File: src/rtl/fifosc_reader.sv
// Read-side adapter for a 1-cycle-latency fifosc: issues removes, captures the
// returned words into a 3-entry skid buffer and presents them as a valid/ready stream.
module fifosc_reader #(
  parameter int DATA_WIDTH = 4
) (
  input  logic                  clk,
  input  logic                  flush,
  input  logic                  enable,
  input  logic                  fifo_empty,
  input  logic [DATA_WIDTH-1:0] fifo_dout,
  output logic                  fifo_remove,
  output logic                  m_valid,
  input  logic                  m_ready,
  output logic [DATA_WIDTH-1:0] m_data,
  output logic [15:0]           beat_count
);

  logic [DATA_WIDTH-1:0] buf_r [0:2];
  logic [1:0]            head_r;
  logic [1:0]            tail_r;
  logic [1:0]            occ_r;
  logic                  inflight_r;
  logic [15:0]           beat_count_r;

  logic [2:0]            pending_s;
  logic                  push_s;
  logic                  pop_s;
  logic [1:0]            occ_next_s;
  logic [DATA_WIDTH-1:0] head_data_s;

  // Pointer advance modulo 3.
  function automatic logic [1:0] ptr_inc(input logic [1:0] ptr);
    logic [1:0] nxt;
    case (ptr)
      2'd0:    nxt = 2'd1;
      2'd1:    nxt = 2'd2;
      default: nxt = 2'd0;
    endcase
    return nxt;
  endfunction

  // Remove strobe: counts the inflight word as occupied so it always has a slot to land in.
  always_comb begin
    pending_s   = {1'b0, occ_r} + {2'b00, inflight_r};
    fifo_remove = enable & ~flush & ~fifo_empty & (pending_s < 3'd3);
  end

  // Buffer push/pop decode and head-word mux.
  always_comb begin
    push_s = inflight_r;
    pop_s  = (occ_r != 2'd0) & m_ready;
    case ({push_s, pop_s})
      2'b10:   occ_next_s = occ_r + 2'd1;
      2'b01:   occ_next_s = occ_r - 2'd1;
      default: occ_next_s = occ_r;
    endcase
    case (head_r)
      2'd0:    head_data_s = buf_r[0];
      2'd1:    head_data_s = buf_r[1];
      2'd2:    head_data_s = buf_r[2];
      default: head_data_s = buf_r[0];
    endcase
  end

  // Skid buffer, pointers, inflight flag and beat counter; flush overrides everything.
  always_ff @(posedge clk) begin
    if (flush) begin
      for (int i = 0; i < 3; i++) begin
        buf_r[i] <= '0;
      end
      head_r       <= 2'd0;
      tail_r       <= 2'd0;
      occ_r        <= 2'd0;
      inflight_r   <= 1'b0;
      beat_count_r <= 16'd0;
    end else begin
      for (int i = 0; i < 3; i++) begin
        if (push_s && (tail_r == 2'(i))) begin
          buf_r[i] <= fifo_dout;
        end
      end
      if (push_s) begin
        tail_r <= ptr_inc(tail_r);
      end
      if (pop_s) begin
        head_r       <= ptr_inc(head_r);
        beat_count_r <= beat_count_r + 16'd1;
      end
      occ_r      <= occ_next_s;
      inflight_r <= fifo_remove;
    end
  end

  assign m_valid    = (occ_r != 2'd0);
  assign m_data     = head_data_s;
  assign beat_count = beat_count_r;

endmodule

File: config.mk
export PLATFORM = asap7
export DESIGN_NAME = fifosc_reader
export DESIGN_NICKNAME = d
export VERILOG_FILES = /design/src/rtl/fifosc_reader.sv
export SDC_FILE = /design/constraint.sdc
export NUM_CORES = 1
export LEC_CHECK = 0
export ABC_CLOCK_PERIOD_IN_PS = 240
export BUFFER_PORTS_ARGS = -buffer_cell BUFx4_ASAP7_75t_R
export CORE_ASPECT_RATIO = 2
export CORE_MARGIN = 0.5
export CORE_UTILIZATION = 45
export CORNER = BC
export CTS_BUF_LIST = BUFx4_ASAP7_75t_R BUFx8_ASAP7_75t_R
export DETAILED_ROUTE_END_ITERATION = 6
export PLACE_DENSITY = 0.64
export SYNTH_ARGS = -nofsm -noshare
export SYNTH_HDL_FRONTEND = slang
export SYNTH_SLANG_ARGS = --single-unit
export TNS_END_PERCENT = 1
File: constraint.sdc
# times in ps, capacitances in fF
create_clock -name clk -period 240 [get_ports clk]
set_input_delay 12 -clock clk [delete_from_list [all_inputs] [get_ports clk]]
set_output_delay 12 -clock clk [all_outputs]
set_load 1 [all_outputs]
# --- After elaboration in Yosys (flattened, before gate mapping) ---
# Memory sizes are Yosys's and may differ from the RTL's.
# Index checks and enable logic that the tools add are counted.
totals:
  inputBits: 9
  mem_bits_rw: 12
  wordCells: 51
  memories: 1
  reg_bits: 23
  output_inout_bits: 22
op_classes:
  n_reduce_logical: 7
  addsub: 4
  bitwise_logic: 9
  muxes: 18
  n_lt_le_gt_ge: 1
  n_eq_ne: 6
mem_list:
  columns: ["name", "words", "word_bits", "rd", "rd_ports_with_merged_regs", "write_ports", "line_no", "text"]
  rows:
  - ["buf_r", 3, 4, 3, 0, 3, "18", "logic [DATA_WIDTH-1:0] buf_r [0:2];"]
ops:
  columns: ["cell", "n"]
  rows:
  - ["adder 16 x 1 -> 16 bit (second input constant)", 1]
  - ["two-way mux 4 bit", 3]
  - ["one-hot mux 2 bit (2 select lines)", 3]
  - ["two-way mux 1 bit", 11]
  - ["one-hot mux 4 bit (2 select lines)", 1]
  - ["equality test 2 x 1 -> 1 bit (second input constant)", 3]
  - ["equality test 2 bit (second input constant)", 3]
  - ["AND 1 bit", 4]
  - ["logical NOT 2 bit", 2]
  - ["nonzero test 2 bit", 2]
  - ["adder 2 x 1 -> 3 bit", 1]
  - ["logical AND 1 bit", 3]
  - ["< comparator 3 x 2 -> 1 bit (second input constant)", 1]
  - ["OR 1 bit", 3]
  - ["adder 2 x 1 -> 2 bit (second input constant)", 1]
  - ["inverter 1 bit", 2]
  - ["subtractor 2 x 1 -> 2 bit (second input constant)", 1]

# --- Depth between registers and ports, before layout ---
# Gate-level depths: netlist of run 1.
depth:
  ltp_word: 6
  depth_mapped: 5
  depth_no_buf: 5

# --- Worst setup path before layout of run 1 ---
# OpenSTA, ideal clock, no wires.
synth_timing:
  kind: "register to register"
  startpoint: "register occ_r[0]"
  endpoint: "register beat_count_r[7] (netlist: beat_count[7])"
  arrival_ps: 160.6
  path_buffers: 0
  setup_slack_ps: 64.4
  required_ps: 225.0
  setup_time_ps: 15.0
  stages_incl_launch_ff: 6
  period_less_slack_ps: 175.6
  path_cell_list: "DFFHQNx1 > AND2x4 > INVx3 > AND5x2 > AND5x1 > AO21x2"
synth_via:
  elab_chain_cells: 2
synth_rtl:
  columns: ["item", "line_no", "text"]
  rows:
  - ["start, declared", "21", "logic [1:0] occ_r;"]
  - ["start signal, assigned", "89", "occ_r <= occ_next_s;"]
  - ["nonzero test 2 bit", null, null]
  - ["named net m_valid", "12", "output logic m_valid,"]
  - ["AND 1 bit", "51", "pop_s = (occ_r != 2'd0) & m_ready;"]
  - ["end signal, assigned", "87", "beat_count_r <= beat_count_r + 16'd1;"]
  - ["end, declared", "23", "logic [15:0] beat_count_r;"]
# The timed path passes the listed nets, and every way through them passes these cells.
# A chain may end at the register's enable or synchronous reset.

# --- Final worst setup path of run 1 ---
layout_timing:
  startpoint: "register head_r[0]"
  endpoint: "output port m_data[3]"
layout_via:
  elab_chain_cells: 2
  elab_cells_between_ends: 3
  cone_classes: "2 x eq/ne; 1 x mux"
layout_rtl:
  columns: ["item", "line_no", "text"]
  rows:
  - ["start, declared", "19", "logic [1:0] head_r;"]
  - ["start signal, assigned", "86", "head_r <= ptr_inc(head_r);"]
  - ["equality test 2 x 1 -> 1 bit / equality test 2 bit (equally long branches)", "57", "case (head_r)"]
  - ["one-hot mux 4 bit (2 select lines) *", "57", null]
  - ["end, declared", "14", "output logic [DATA_WIDTH-1:0] m_data,"]
# Mark *: on every way between the ends. The rest lies on a longest branch, timed or not.

==> out/metrics.csv, run 1 <==
stage,metric,value,unit
synthesis,register bit total from synthesis,35,
routing,Routed Antenna Nets,0,
timing,Hold Fails Final Rpt,0,
clock_network,CTS tree,built,
routing,WL M4,29,µm
grt,largest net degree at the start of global routing,24,
placed_design,HPWL Detailed,295,µm
setup_path,flop-to-flop setup slack,59,ps
layout,most frequent cells in the layout,"BUFx4, DFFHQNx1, INVx1, NAND2x1",
routing,First-pass DRT Iterations,2,
synthesis,Mapped Area,25.3,µm²
timing,post-route minimum period,188,ps
routing,drt total wl,414,µm
clock_network,post-cts resize count,0,
outcome,status,"complete, no violations",
setup_path,CP endpoint kind,output port,
setup_path,Worst Setup EP,m_data[3],
timing,slew margin rel.,0.679,
timing,f_max,5330,MHz
routing,M3 wire length,198,µm
synthesis,Mapped Nets,202,
synthesis,sequential element share of the synthesized area,0.404,
clock_network,"CTS clk-pin slew, worst paths",17,ps
layout,multi-input logic area,13.1,µm²
setup_path,CP Class,reg2out,
setup_path,worst r2r src,occ_r[0],
clock_network,cts bufs inserted,5,
setup_path,reg-to-reg critical path endpoint,beat_count[14],
placed_design,number of port buffers,30,
layout,P&R area growth vs syn,23.9,%
timing,Setup Skew,2.65,ps
clock_network,"Clk Latency, worst-skew pair",41,ps
setup_path,R2R depth,4,
layout,Final nets,239,
grt,first-pass GRT wire length,739,µm
clock_network,# clock sinks,35,
job,max-cap viol count,0,
setup_path,CP startpoint,head_r[0],
pwr,PwrDens,13900,nW/µm²
routing,DRC viols,0,
grt,GRT Resource Usage Total,0.0770,
routing,vias post-DR,1786,
pwr,Design Power,436,µW
layout,Filler Cell Count,317,
clock_network,Post-CTS Setup Bufs,0,
timing,fin crit share,0.782,
timing,final slew viol count,0,
synthesis,Synth Instances,193,
layout,fraction of layout cells with a size suffix above 1,0.385,
clock_network,H-Tree Depth,2,
setup_path,Worst Path Arrival,176,ps
grt,number of global-route vias before repair,1714,
timing,worst slew pin tran,103,ps
placed_design,Placed Instance Area,29.8,µm²
timing,Hold Slack,3.74,ps
setup_path,worst-path fanout max,6,
routing,via density per instance,5.78,
grt,grt ovf,0,
layout,Diodes inserted,0,
pwr,P_leak,0.0188,µW
synthesis,library cells used by synthesis,28,
die,Die X,6.30,µm
synthesis,syn_area_per_cell,0.131,µm²
routing,routed len/inst,1.34,µm
die,Top Ports,31,
die,Die H,11.6,µm
timing,Final Setup Violations,0,
die,Starting Density,0.458,
routing,initial DRC count,32,
setup_path,Critical Path Start Type,flop,
timing,RSZ-0062 raised after global routing,false,
clock_network,Max Root-Sink Buffers,2,
timing,TNS Setup,0,ps
layout,"most common cell after layout, fill and taps aside",BUFx4,
placed_design,GP Congestion,0.511,
routing,wl on M2,170,µm
pwr,VDD IR max,6.50,mV
setup_path,critical path required time,228,ps
layout,post-route cell area,31.3,µm²
die,core area,55.2,µm²
die,die area,73.0,µm²
min_path,worst min path class,in2reg,
synthesis,Yosys warnings,1,
clock_network,CTS Root Cell,BUFx4,
layout,Seq. cell area,10.2,µm²
die,Rows,39,
## critical path, stage by stage (launching register included)
cell and delay [ps]:
DFFHQNx1 44, INVx1 14, AND2x2 23, NOR2x1 21, AOI21x1 12, BUFx4 19
## stage by stage
| step | instances | utilization | setup WS, ps |
|---|---|---|---|
| 6_report | 309 | 0.568 | 52.3 |
| 5_1_grt | 309 | 0.568 | 43.9 |
| 4_1_cts | 309 | 0.568 | 52.2 |
| 3_5_place_dp | 291 | 0.541 | 57.5 |
| 3_3_place_gp | 291 | 0.541 | 58.5 |
| 2_1_floorplan | 193 | - | 64.4 |
## synth_stat cells
master    instances  share of area
AND2x4            1         0.0058
BUFx6f            1         0.0058
AOI211x1          2          0.014
AND4x1            4          0.016
OR4x1             9          0.036
OR3x1            10          0.035
NAND2x1          15          0.052
OR2x2             4          0.014
AND3x1           10          0.035
XNOR2x2           4          0.025
BUFx2            10          0.029
NOR2x1           12          0.042
DFFHQNx1         35           0.40
OA211x2          12          0.055
AND2x2            8          0.028
INVx3             1         0.0029
AND5x1            1         0.0046
AO21x2            1         0.0040
AND3x2            1         0.0040
AO22x1            4          0.021
AO21x1            5          0.017
INVx1            23          0.040
OR5x1             4          0.018
OA21x2            4          0.016
OAI21x1           4          0.018
AO31x2            3          0.028
AND5x2            1          0.012
AOI21x1           4          0.018
## repair_timing
| item | CTS | global route |
|---|---|---|
| endpoints found under the hold margin | 18 | 0 |
| hold buffers | 10 | 0 |
| endpoints found under the setup margin | 0 | 0 |
## how the worst min path moves through the flow
| stage | start | endpoint | cells after the start |
|---|---|---|---|
| 2_1_floorplan | enable | inflight_r | 1 |
| 3_3_place_gp | enable | inflight_r | 2 |
| 3_5_place_dp | enable | inflight_r | 2 |
| 4_1_cts | fifo_empty | inflight_r | 4 |
| 5_1_grt | fifo_empty | inflight_r | 4 |
| 6_report | fifo_empty | inflight_r | 4 |
## cell families after synthesis
| kind of cell | count (synthesis) | synth area share |
|---|---|---|
| buf+inv | 35 | 0.0773 |
| simple gates | 80 | 0.301 |
| flops | 35 | 0.404 |
| xor+xnor | 4 | 0.0254 |
| compound gates | 39 | 0.192 |
## where the power goes
group / leakage (µW) / switching (µW) / internal [µW] / total (µW)
logic: 0.0125 / 23.9 / 34.2 / 58.2
clock network: 0.000565 / 73.8 / 70.8 / 145
registers: 0.00576 / 6.17 / 227 / 233
total: 0.0188 / 104 / 332 / 436
## final cells by class
class                   instances  area share
inverters                      24      0.0345
repair buffers                 41       0.124
clock buffers                   7      0.0228
clock inverters                 1     0.00186
multi-input cells             123       0.419
well taps                      78      0.0726
flip-flops and latches         35       0.326
## layer usage
metal / share of wire / track usage / vias up
M1: - / - / 742
M2: 0.41 / 0.172 / 944
M3: 0.48 / 0.144 / 79
M4: 0.070 / 0.0302 / 21
M5: 0.036 / 0.0330 / 0
M6: 0 / 0 / 0
M7: 0 / 0 / -
## registers in the layout, summed over array words and instances, names as in the netlist
name / cells
beat_count: 16
buf_r: 12
head_r: 2
occ_r: 2
tail_r: 2
inflight_r: 1
(Power assumes the default switching activity.)
==> inputs of run 2 (changes only) <==
--- a/config.mk
+++ b/config.mk
@@ -5,7 +5,8 @@
 export SDC_FILE = /design/constraint.sdc
 export NUM_CORES = 1
 export LEC_CHECK = 0
-export ABC_CLOCK_PERIOD_IN_PS = 240
+export ABC_AREA = 1
+export ABC_CLOCK_PERIOD_IN_PS = 178
 export BUFFER_PORTS_ARGS = -buffer_cell BUFx4_ASAP7_75t_R
 export CORE_ASPECT_RATIO = 2
 export CORE_MARGIN = 0.5
==> constraint.sdc (replaced) <==
# times in ps, capacitances in fF
create_clock -name clk -period 178 [get_ports clk]
set_input_delay 8.9 -clock clk [delete_from_list [all_inputs] [get_ports clk]]
set_output_delay 8.9 -clock clk [all_outputs]
set_load 1 [all_outputs]
==> run 2 against run 1 <==
Die area grew 10%. Sequential power grew 33%. Synthesized cell count grew 22%. Non-clock buffer count grew 19. Power grew 34%.
==> out/metrics.csv, run 2 <==
stage,metric,value,unit
grt,GRT Resource Usage Total,0.0895,
setup_path,critical path required time,169,ps
layout,"most common cell after layout, fill and taps aside",INVx1,
layout,multi-input logic area,15.3,µm²
routing,drt total wl,528,µm
layout,Layout Cells excl Fill,377,
synthesis,largest area contributor in the netlist,DFFHQNx1,
clock_network,CTS tree,built,
synthesis,Mapped Area,28.3,µm²
timing,TNS Setup,0,ps
die,Die X,6.60,µm
setup_path,reg-to-reg critical path endpoint,beat_count[11],
synthesis,Yosys warnings,1,
routing,vias post-DR,2039,
pwr,P_leak,0.0224,µW
timing,worst slew pin tran,53.1,ps
synthesis,Yosys top cell area share,0.361,
layout,Seq. cell area,10.2,µm²
die,Die H,12.2,µm
setup_path,Worst Path Arrival,166,ps
die,Starting Density,0.459,
grt,grt ovf,0,
synthesis,syn_area_per_cell,0.120,µm²
layout,fraction of layout cells with a size suffix above 1,0.332,
clock_network,"CTS clk-pin slew, worst paths",17,ps
die,Rows,41,
setup_path,flop-to-flop setup slack,15,ps
placed_design,number of port buffers,30,
setup_path,R2R depth,8,
synthesis,"count leader, synth",INVx1,
timing,RSZ-0062 raised after global routing,true,
timing,Hold Slack,2.66,ps
die,Top Ports,31,
placed_design,GP Congestion,0.528,
synthesis,Post-synth top flop,DFFHQNx1,
timing,f_max,5730,MHz
timing,Final Setup Violations,0,
setup_path,CP endpoint kind,output port,
timing,post-route minimum period,175,ps
grt,largest net degree at the start of global routing,26,
clock_network,Max Root-Sink Buffers,2,
layout,max FFs per register,16,
synthesis,Synth Instances,236,
routing,First-pass DRT Iterations,3,
layout,most frequent cells in the layout,"INVx1, DFFHQNx1, NOR2x1, BUFx4, NAND2x1",
min_path,hold path depth,3,
setup_path,worst r2r src,occ_r[0],
min_path,worst hold start,flush,
clock_network,"Clk Latency, worst-skew pair",42,ps
timing,Hold Fails Final Rpt,0,
setup_path,worst-path fanout max,6,
synthesis,"FFs w/ async S/R, synth",0,
routing,via density per instance,5.41,
synthesis,Area contributors post-synth,"DFFHQNx1, NOR2x1, OAI21x1",
synthesis,sequential element share of the synthesized area,0.361,
grt,number of global-route vias before repair,2109,
placed_design,HPWL Detailed,429,µm
routing,DRC viols,0,
timing,slew margin rel.,0.834,
layout,P&R area growth vs syn,28.6,%
synthesis,library cells used by synthesis,28,
routing,Routed Antenna Nets,0,
layout,Final nets,304,
setup_path,CP Class,reg2out,
min_path,worst min path class,in2reg,
timing,fin crit share,0.981,
pwr,PwrDens,16100,nW/µm²
die,core area,61.6,µm²
routing,initial DRC count,14,
setup_path,Critical Path Start Type,flop,
synthesis,Synth top cells by count,"INVx1, DFFHQNx1, NOR2x1",
timing,final slew viol count,0,
synthesis,register bit total from synthesis,35,
placed_design,Cells after DPL,356,
routing,wl on M2,161,µm
clock_network,cts bufs inserted,5,
synthesis,Mapped Nets,245,
layout,Diodes inserted,0,
routing,M3 wire length,327,µm
routing,WL M4,21,µm
clock_network,CTS Root Cell,BUFx4,
min_path,Hold Crit Endpoint,beat_count[12],
layout,Filler Cell Count,372,
setup_path,CP startpoint,head_r[0],
job,max-cap viol count,0,
clock_network,# clock sinks,35,
grt,first-pass GRT wire length,889,µm
outcome,status,"complete, no violations",
clock_network,H-Tree Depth,2,
pwr,VDD IR max,8.73,mV
timing,Setup Skew,2.26,ps
die,die area,80.6,µm²
routing,routed len/inst,1.40,µm
==> run 2: how the worst max path moves through the flow <==
stage	end	slack, ps
3_3_place_gp	beat_count[11]	13
4_1_cts	m_data[0]	0.5
5_1_grt	m_data[0]	-1
3_5_place_dp	beat_count[11]	11
6_report	m_data[0]	3
2_1_floorplan	beat_count[11]	5
==> run 2: routing by layer <==
layer  vias to the layer above  GRT usage  share of wire
M1                         888          -              -
M2                        1069      0.144           0.30
M3                          57      0.221           0.62
M4                          25     0.0256          0.040
M5                           0     0.0338          0.032
M6                           0          0              0
M7                           -          0              0
==> run 2: worst max-delay path, stage by stage (launching register included) <==
cell and delay [ps]:
DFFHQNx2 52, XNOR2x2 33, AO221x1 24, BUFx4f 14
==> run 2: what timing repair did <==
item                       CTS  global route
setup endpoints to repair    4             5
pin swaps                    0             5
hold buffers                10             0
gates resized for setup      2             5
hold endpoints to repair    12             0
setup buffers                3             1
==> run 2: cells by family after synthesis <==
group                     after synthesis  synth area share
and+or+nand+nor                        90             0.309
AOI/OAI and AO/OA                      56             0.221
buffers and inverters                  53            0.0970
DFF                                    35             0.361
xor gates and xnor gates                2            0.0113
==> run 2: layout make-up <==
class                           count  share of cell area
Clock buffer                        6              0.0189
Tap cell                           82              0.0658
Multi-Input combinational cell    148               0.422
Sequential cell                    35               0.281
Clock inverter                      1             0.00160
Timing Repair Buffer               60               0.154
Inverter                           45              0.0566
==> run 2: through the flow <==
step / cell area (µm²) / utilization / setup WS [ps] / total power [µW]
global route: 36.3 / 0.590 / -1.33 / 598
detailed placement: 34.4 / 0.559 / 11.4 / 392
global placement: 34.4 / 0.559 / 12.8 / 392
finish: 36.3 / 0.590 / 3.38 / 585
CTS: 36.2 / 0.588 / 0.511 / 585
floorplan: 28.3 / - / 4.90 / 372
==> run 2: where the power goes <==
part / total [µW] / switching [µW] / internal, µW
combinational: 81.0 / 40.8 / 40.2
clock: 194 / 99.8 / 94.3
sequential: 309 / 5.22 / 304
total: 585 / 146 / 439
==> inputs of run 3 (changes only) <==
--- a/config.mk
+++ b/config.mk
@@ -6,7 +6,7 @@
 export NUM_CORES = 1
 export LEC_CHECK = 0
 export ABC_AREA = 1
-export ABC_CLOCK_PERIOD_IN_PS = 178
+export ABC_CLOCK_PERIOD_IN_PS = 150
 export BUFFER_PORTS_ARGS = -buffer_cell BUFx4_ASAP7_75t_R
 export CORE_ASPECT_RATIO = 2
 export CORE_MARGIN = 0.5
@@ -14,7 +14,7 @@
 export CORNER = BC
 export CTS_BUF_LIST = BUFx4_ASAP7_75t_R BUFx8_ASAP7_75t_R
 export DETAILED_ROUTE_END_ITERATION = 6
-export PLACE_DENSITY = 0.64
+export PLACE_DENSITY = 0.66
 export SYNTH_ARGS = -nofsm -noshare
 export SYNTH_HDL_FRONTEND = slang
 export SYNTH_SLANG_ARGS = --single-unit
==> constraint.sdc (replaced) <==
# times in ps, capacitances in fF
create_clock -name clk -period 150 [get_ports clk]
set_input_delay 7.5 -clock clk [delete_from_list [all_inputs] [get_ports clk]]
set_output_delay 7.5 -clock clk [all_outputs]
set_load 1 [all_outputs]
==> run 3 against run 2 <==
The flow now finishes with violations (setup timing). Global-route usage is essentially flat. First-iteration DRC count is 14% lower. Cell count is 3.2% higher. Die area is the same. Final area grew 3.5%. Worst hold slack better by 4.0 ps. Clock skew rose by 0.21 ps. Count of clock-buffer cells in the layout fell by 1. Critical endpoint is now m_data[3].
==> out/metrics.csv, run 3 (same netlist as run 2, synthesis figures left out) <==
stage,metric,value,unit
timing,Final Setup Violations,9,
grt,number of global-route vias before repair,2111,
placed_design,Place WS,-10.4,ps
layout,Filler Cell Count,373,
layout,"most common cell after layout, fill and taps aside",INVx1,
pwr,Design Power,694,µW
setup_path,CP startpoint,head_r[1],
pwr,P_leak,0.0244,µW
min_path,worst min path class,in2reg,
setup_path,Worst Path Arrival,162,ps
grt,GRT M3 Usage,0.221,
placed_design,HPWL Detailed,427,µm
routing,WL M4,17,µm
routing,DRC viols,0,
timing,f_max,5900,MHz
routing,wl on M2,157,µm
routing,vias post-DR,2075,
routing,M3 wire length,325,µm
routing,via density per instance,5.33,
grt,GRT Resource Usage Total,0.0891,
timing,Hold Fails Final Rpt,0,
clock_network,Max Root-Sink Buffers,2,
die,Rows,41,
pwr,VDD IR max,12.5,mV
setup_path,critical path required time,143,ps
outcome,status,"finished, violations left",
layout,P&R area growth vs syn,33.1,%
setup_path,CP endpoint kind,output port,
setup_path,worst-path fanout max,6,
clock_network,"Clk Latency, worst-skew pair",42,ps
routing,initial DRC count,12,
clock_network,CTS tree,built,
routing,First-pass DRT Iterations,2,
routing,Routed Antenna Nets,0,
clock_network,H-Tree Depth,2,
layout,most frequent cells in the layout,"INVx1, DFFHQNx1, BUFx4, NOR2x1, BUFx3",
job,max-cap viol count,0,
clock_network,"CTS clk-pin slew, worst paths",18,ps
die,Starting Density,0.459,
routing,routed len/inst,1.33,µm
grt,GRT M2 Usage,0.144,
timing,final slew viol count,0,
timing,RSZ-0062 raised after global routing,true,
layout,Diodes inserted,0,
die,die area,80.6,µm²
min_path,worst hold start,flush,
routing,drt total wl,519,µm
placed_design,number of port buffers,30,
layout,fraction of layout cells with a size suffix above 1,0.365,
outcome,failing checks,setup timing,
timing,post-route setup slack,-19.6,ps
grt,first-pass GRT wire length,888,µm
timing,worst slew pin tran,84.7,ps
clock_network,cts bufs inserted,5,
timing,post-route minimum period,170,ps
layout,max FFs per register,16,
grt,GR Util M4,0.0208,
die,Die H,12.2,µm
setup_path,Critical Path Start Type,flop,
layout,Final nets,315,
setup_path,CP Class,reg2out,
pwr,PwrDens,18500,nW/µm²
timing,Setup Skew,2.48,ps
clock_network,CTS Root Cell,BUFx4,
die,Die X,6.60,µm
grt,largest net degree at the start of global routing,25,
placed_design,GP Congestion,0.490,
timing,slew margin rel.,0.735,
grt,GR peak layer,M3,
grt,grt ovf,0,
timing,fin crit share,1.13,
die,core area,61.6,µm²
clock_network,# clock sinks,35,
setup_path,worst r2r src,beat_count[1],
die,Top Ports,31,
[run 3: cell types whose count changed in the layout (fill, tap and decap cells not counted), sizes merged]
cell,previous run,this run
BUF,66,76
INV,46,48
[run 3: area by class of cell]
type                       instances  area [µm²]  share of cell area
tap                               82        2.39              0.0635
sequential                        35        10.2               0.272
inverter                          45        2.07              0.0550
clock buffer                       5       0.510              0.0136
timing repair buffer              71        6.82               0.181
clock inverter                     3       0.233             0.00620
multi-input combinational        148        15.4               0.409
[run 3: worst paths after layout]
kind / depth (start not counted) / to / slack [ps]
min: 4 / occ_r[1] / 7
max reg2reg: 7 / beat_count[11] / -7
max: 4 / m_data[3] / -20
min reg2reg: 1 / buf_r[0][7] / 35
[run 3: timing repair]
item | in CTS | in global routing
hold buffers | 9 | 0
cloned | 0 | 0
pin swaps | 9 | 5
setup buffers | 2 | 0
hold endpoints to repair | 19 | 0
resized for setup | 10 | 1
setup endpoints to repair | 13 | 16
[run 3: metrics by stage]
stage	cells	setup TNS (ps)	area, µm²	hold slack (ps)	utilization
2_1_floorplan	236	-149	28.3	8.17	-
3_3_place_gp	370	-31.9	35.8	26.6	0.581
3_5_place_dp	370	-47.0	35.8	27.1	0.581
4_1_cts	389	-115	37.6	5.74	0.611
5_1_grt	389	-182	37.6	5.97	0.611
6_report	389	-108	37.6	6.62	0.611
[run 3: worst max-delay path, cell delays in order (launching register included)]
cell and delay (ps):
DFFHQNx1 47, INVx2 19, NOR2x2 14, AO221x1 25
BUFx4f 14
[run 3: power by group]
part	internal (µW)	switching [µW]
clock	91.1	135
combinational	52.4	50.2
sequential	360	5.84
[run 3: layer usage]
layer	share of wire	up-vias
M7	0	-
M6	0	0
M5	0.037	0
M4	0.033	23
M3	0.63	48
M2	0.30	1093
M1	-	911
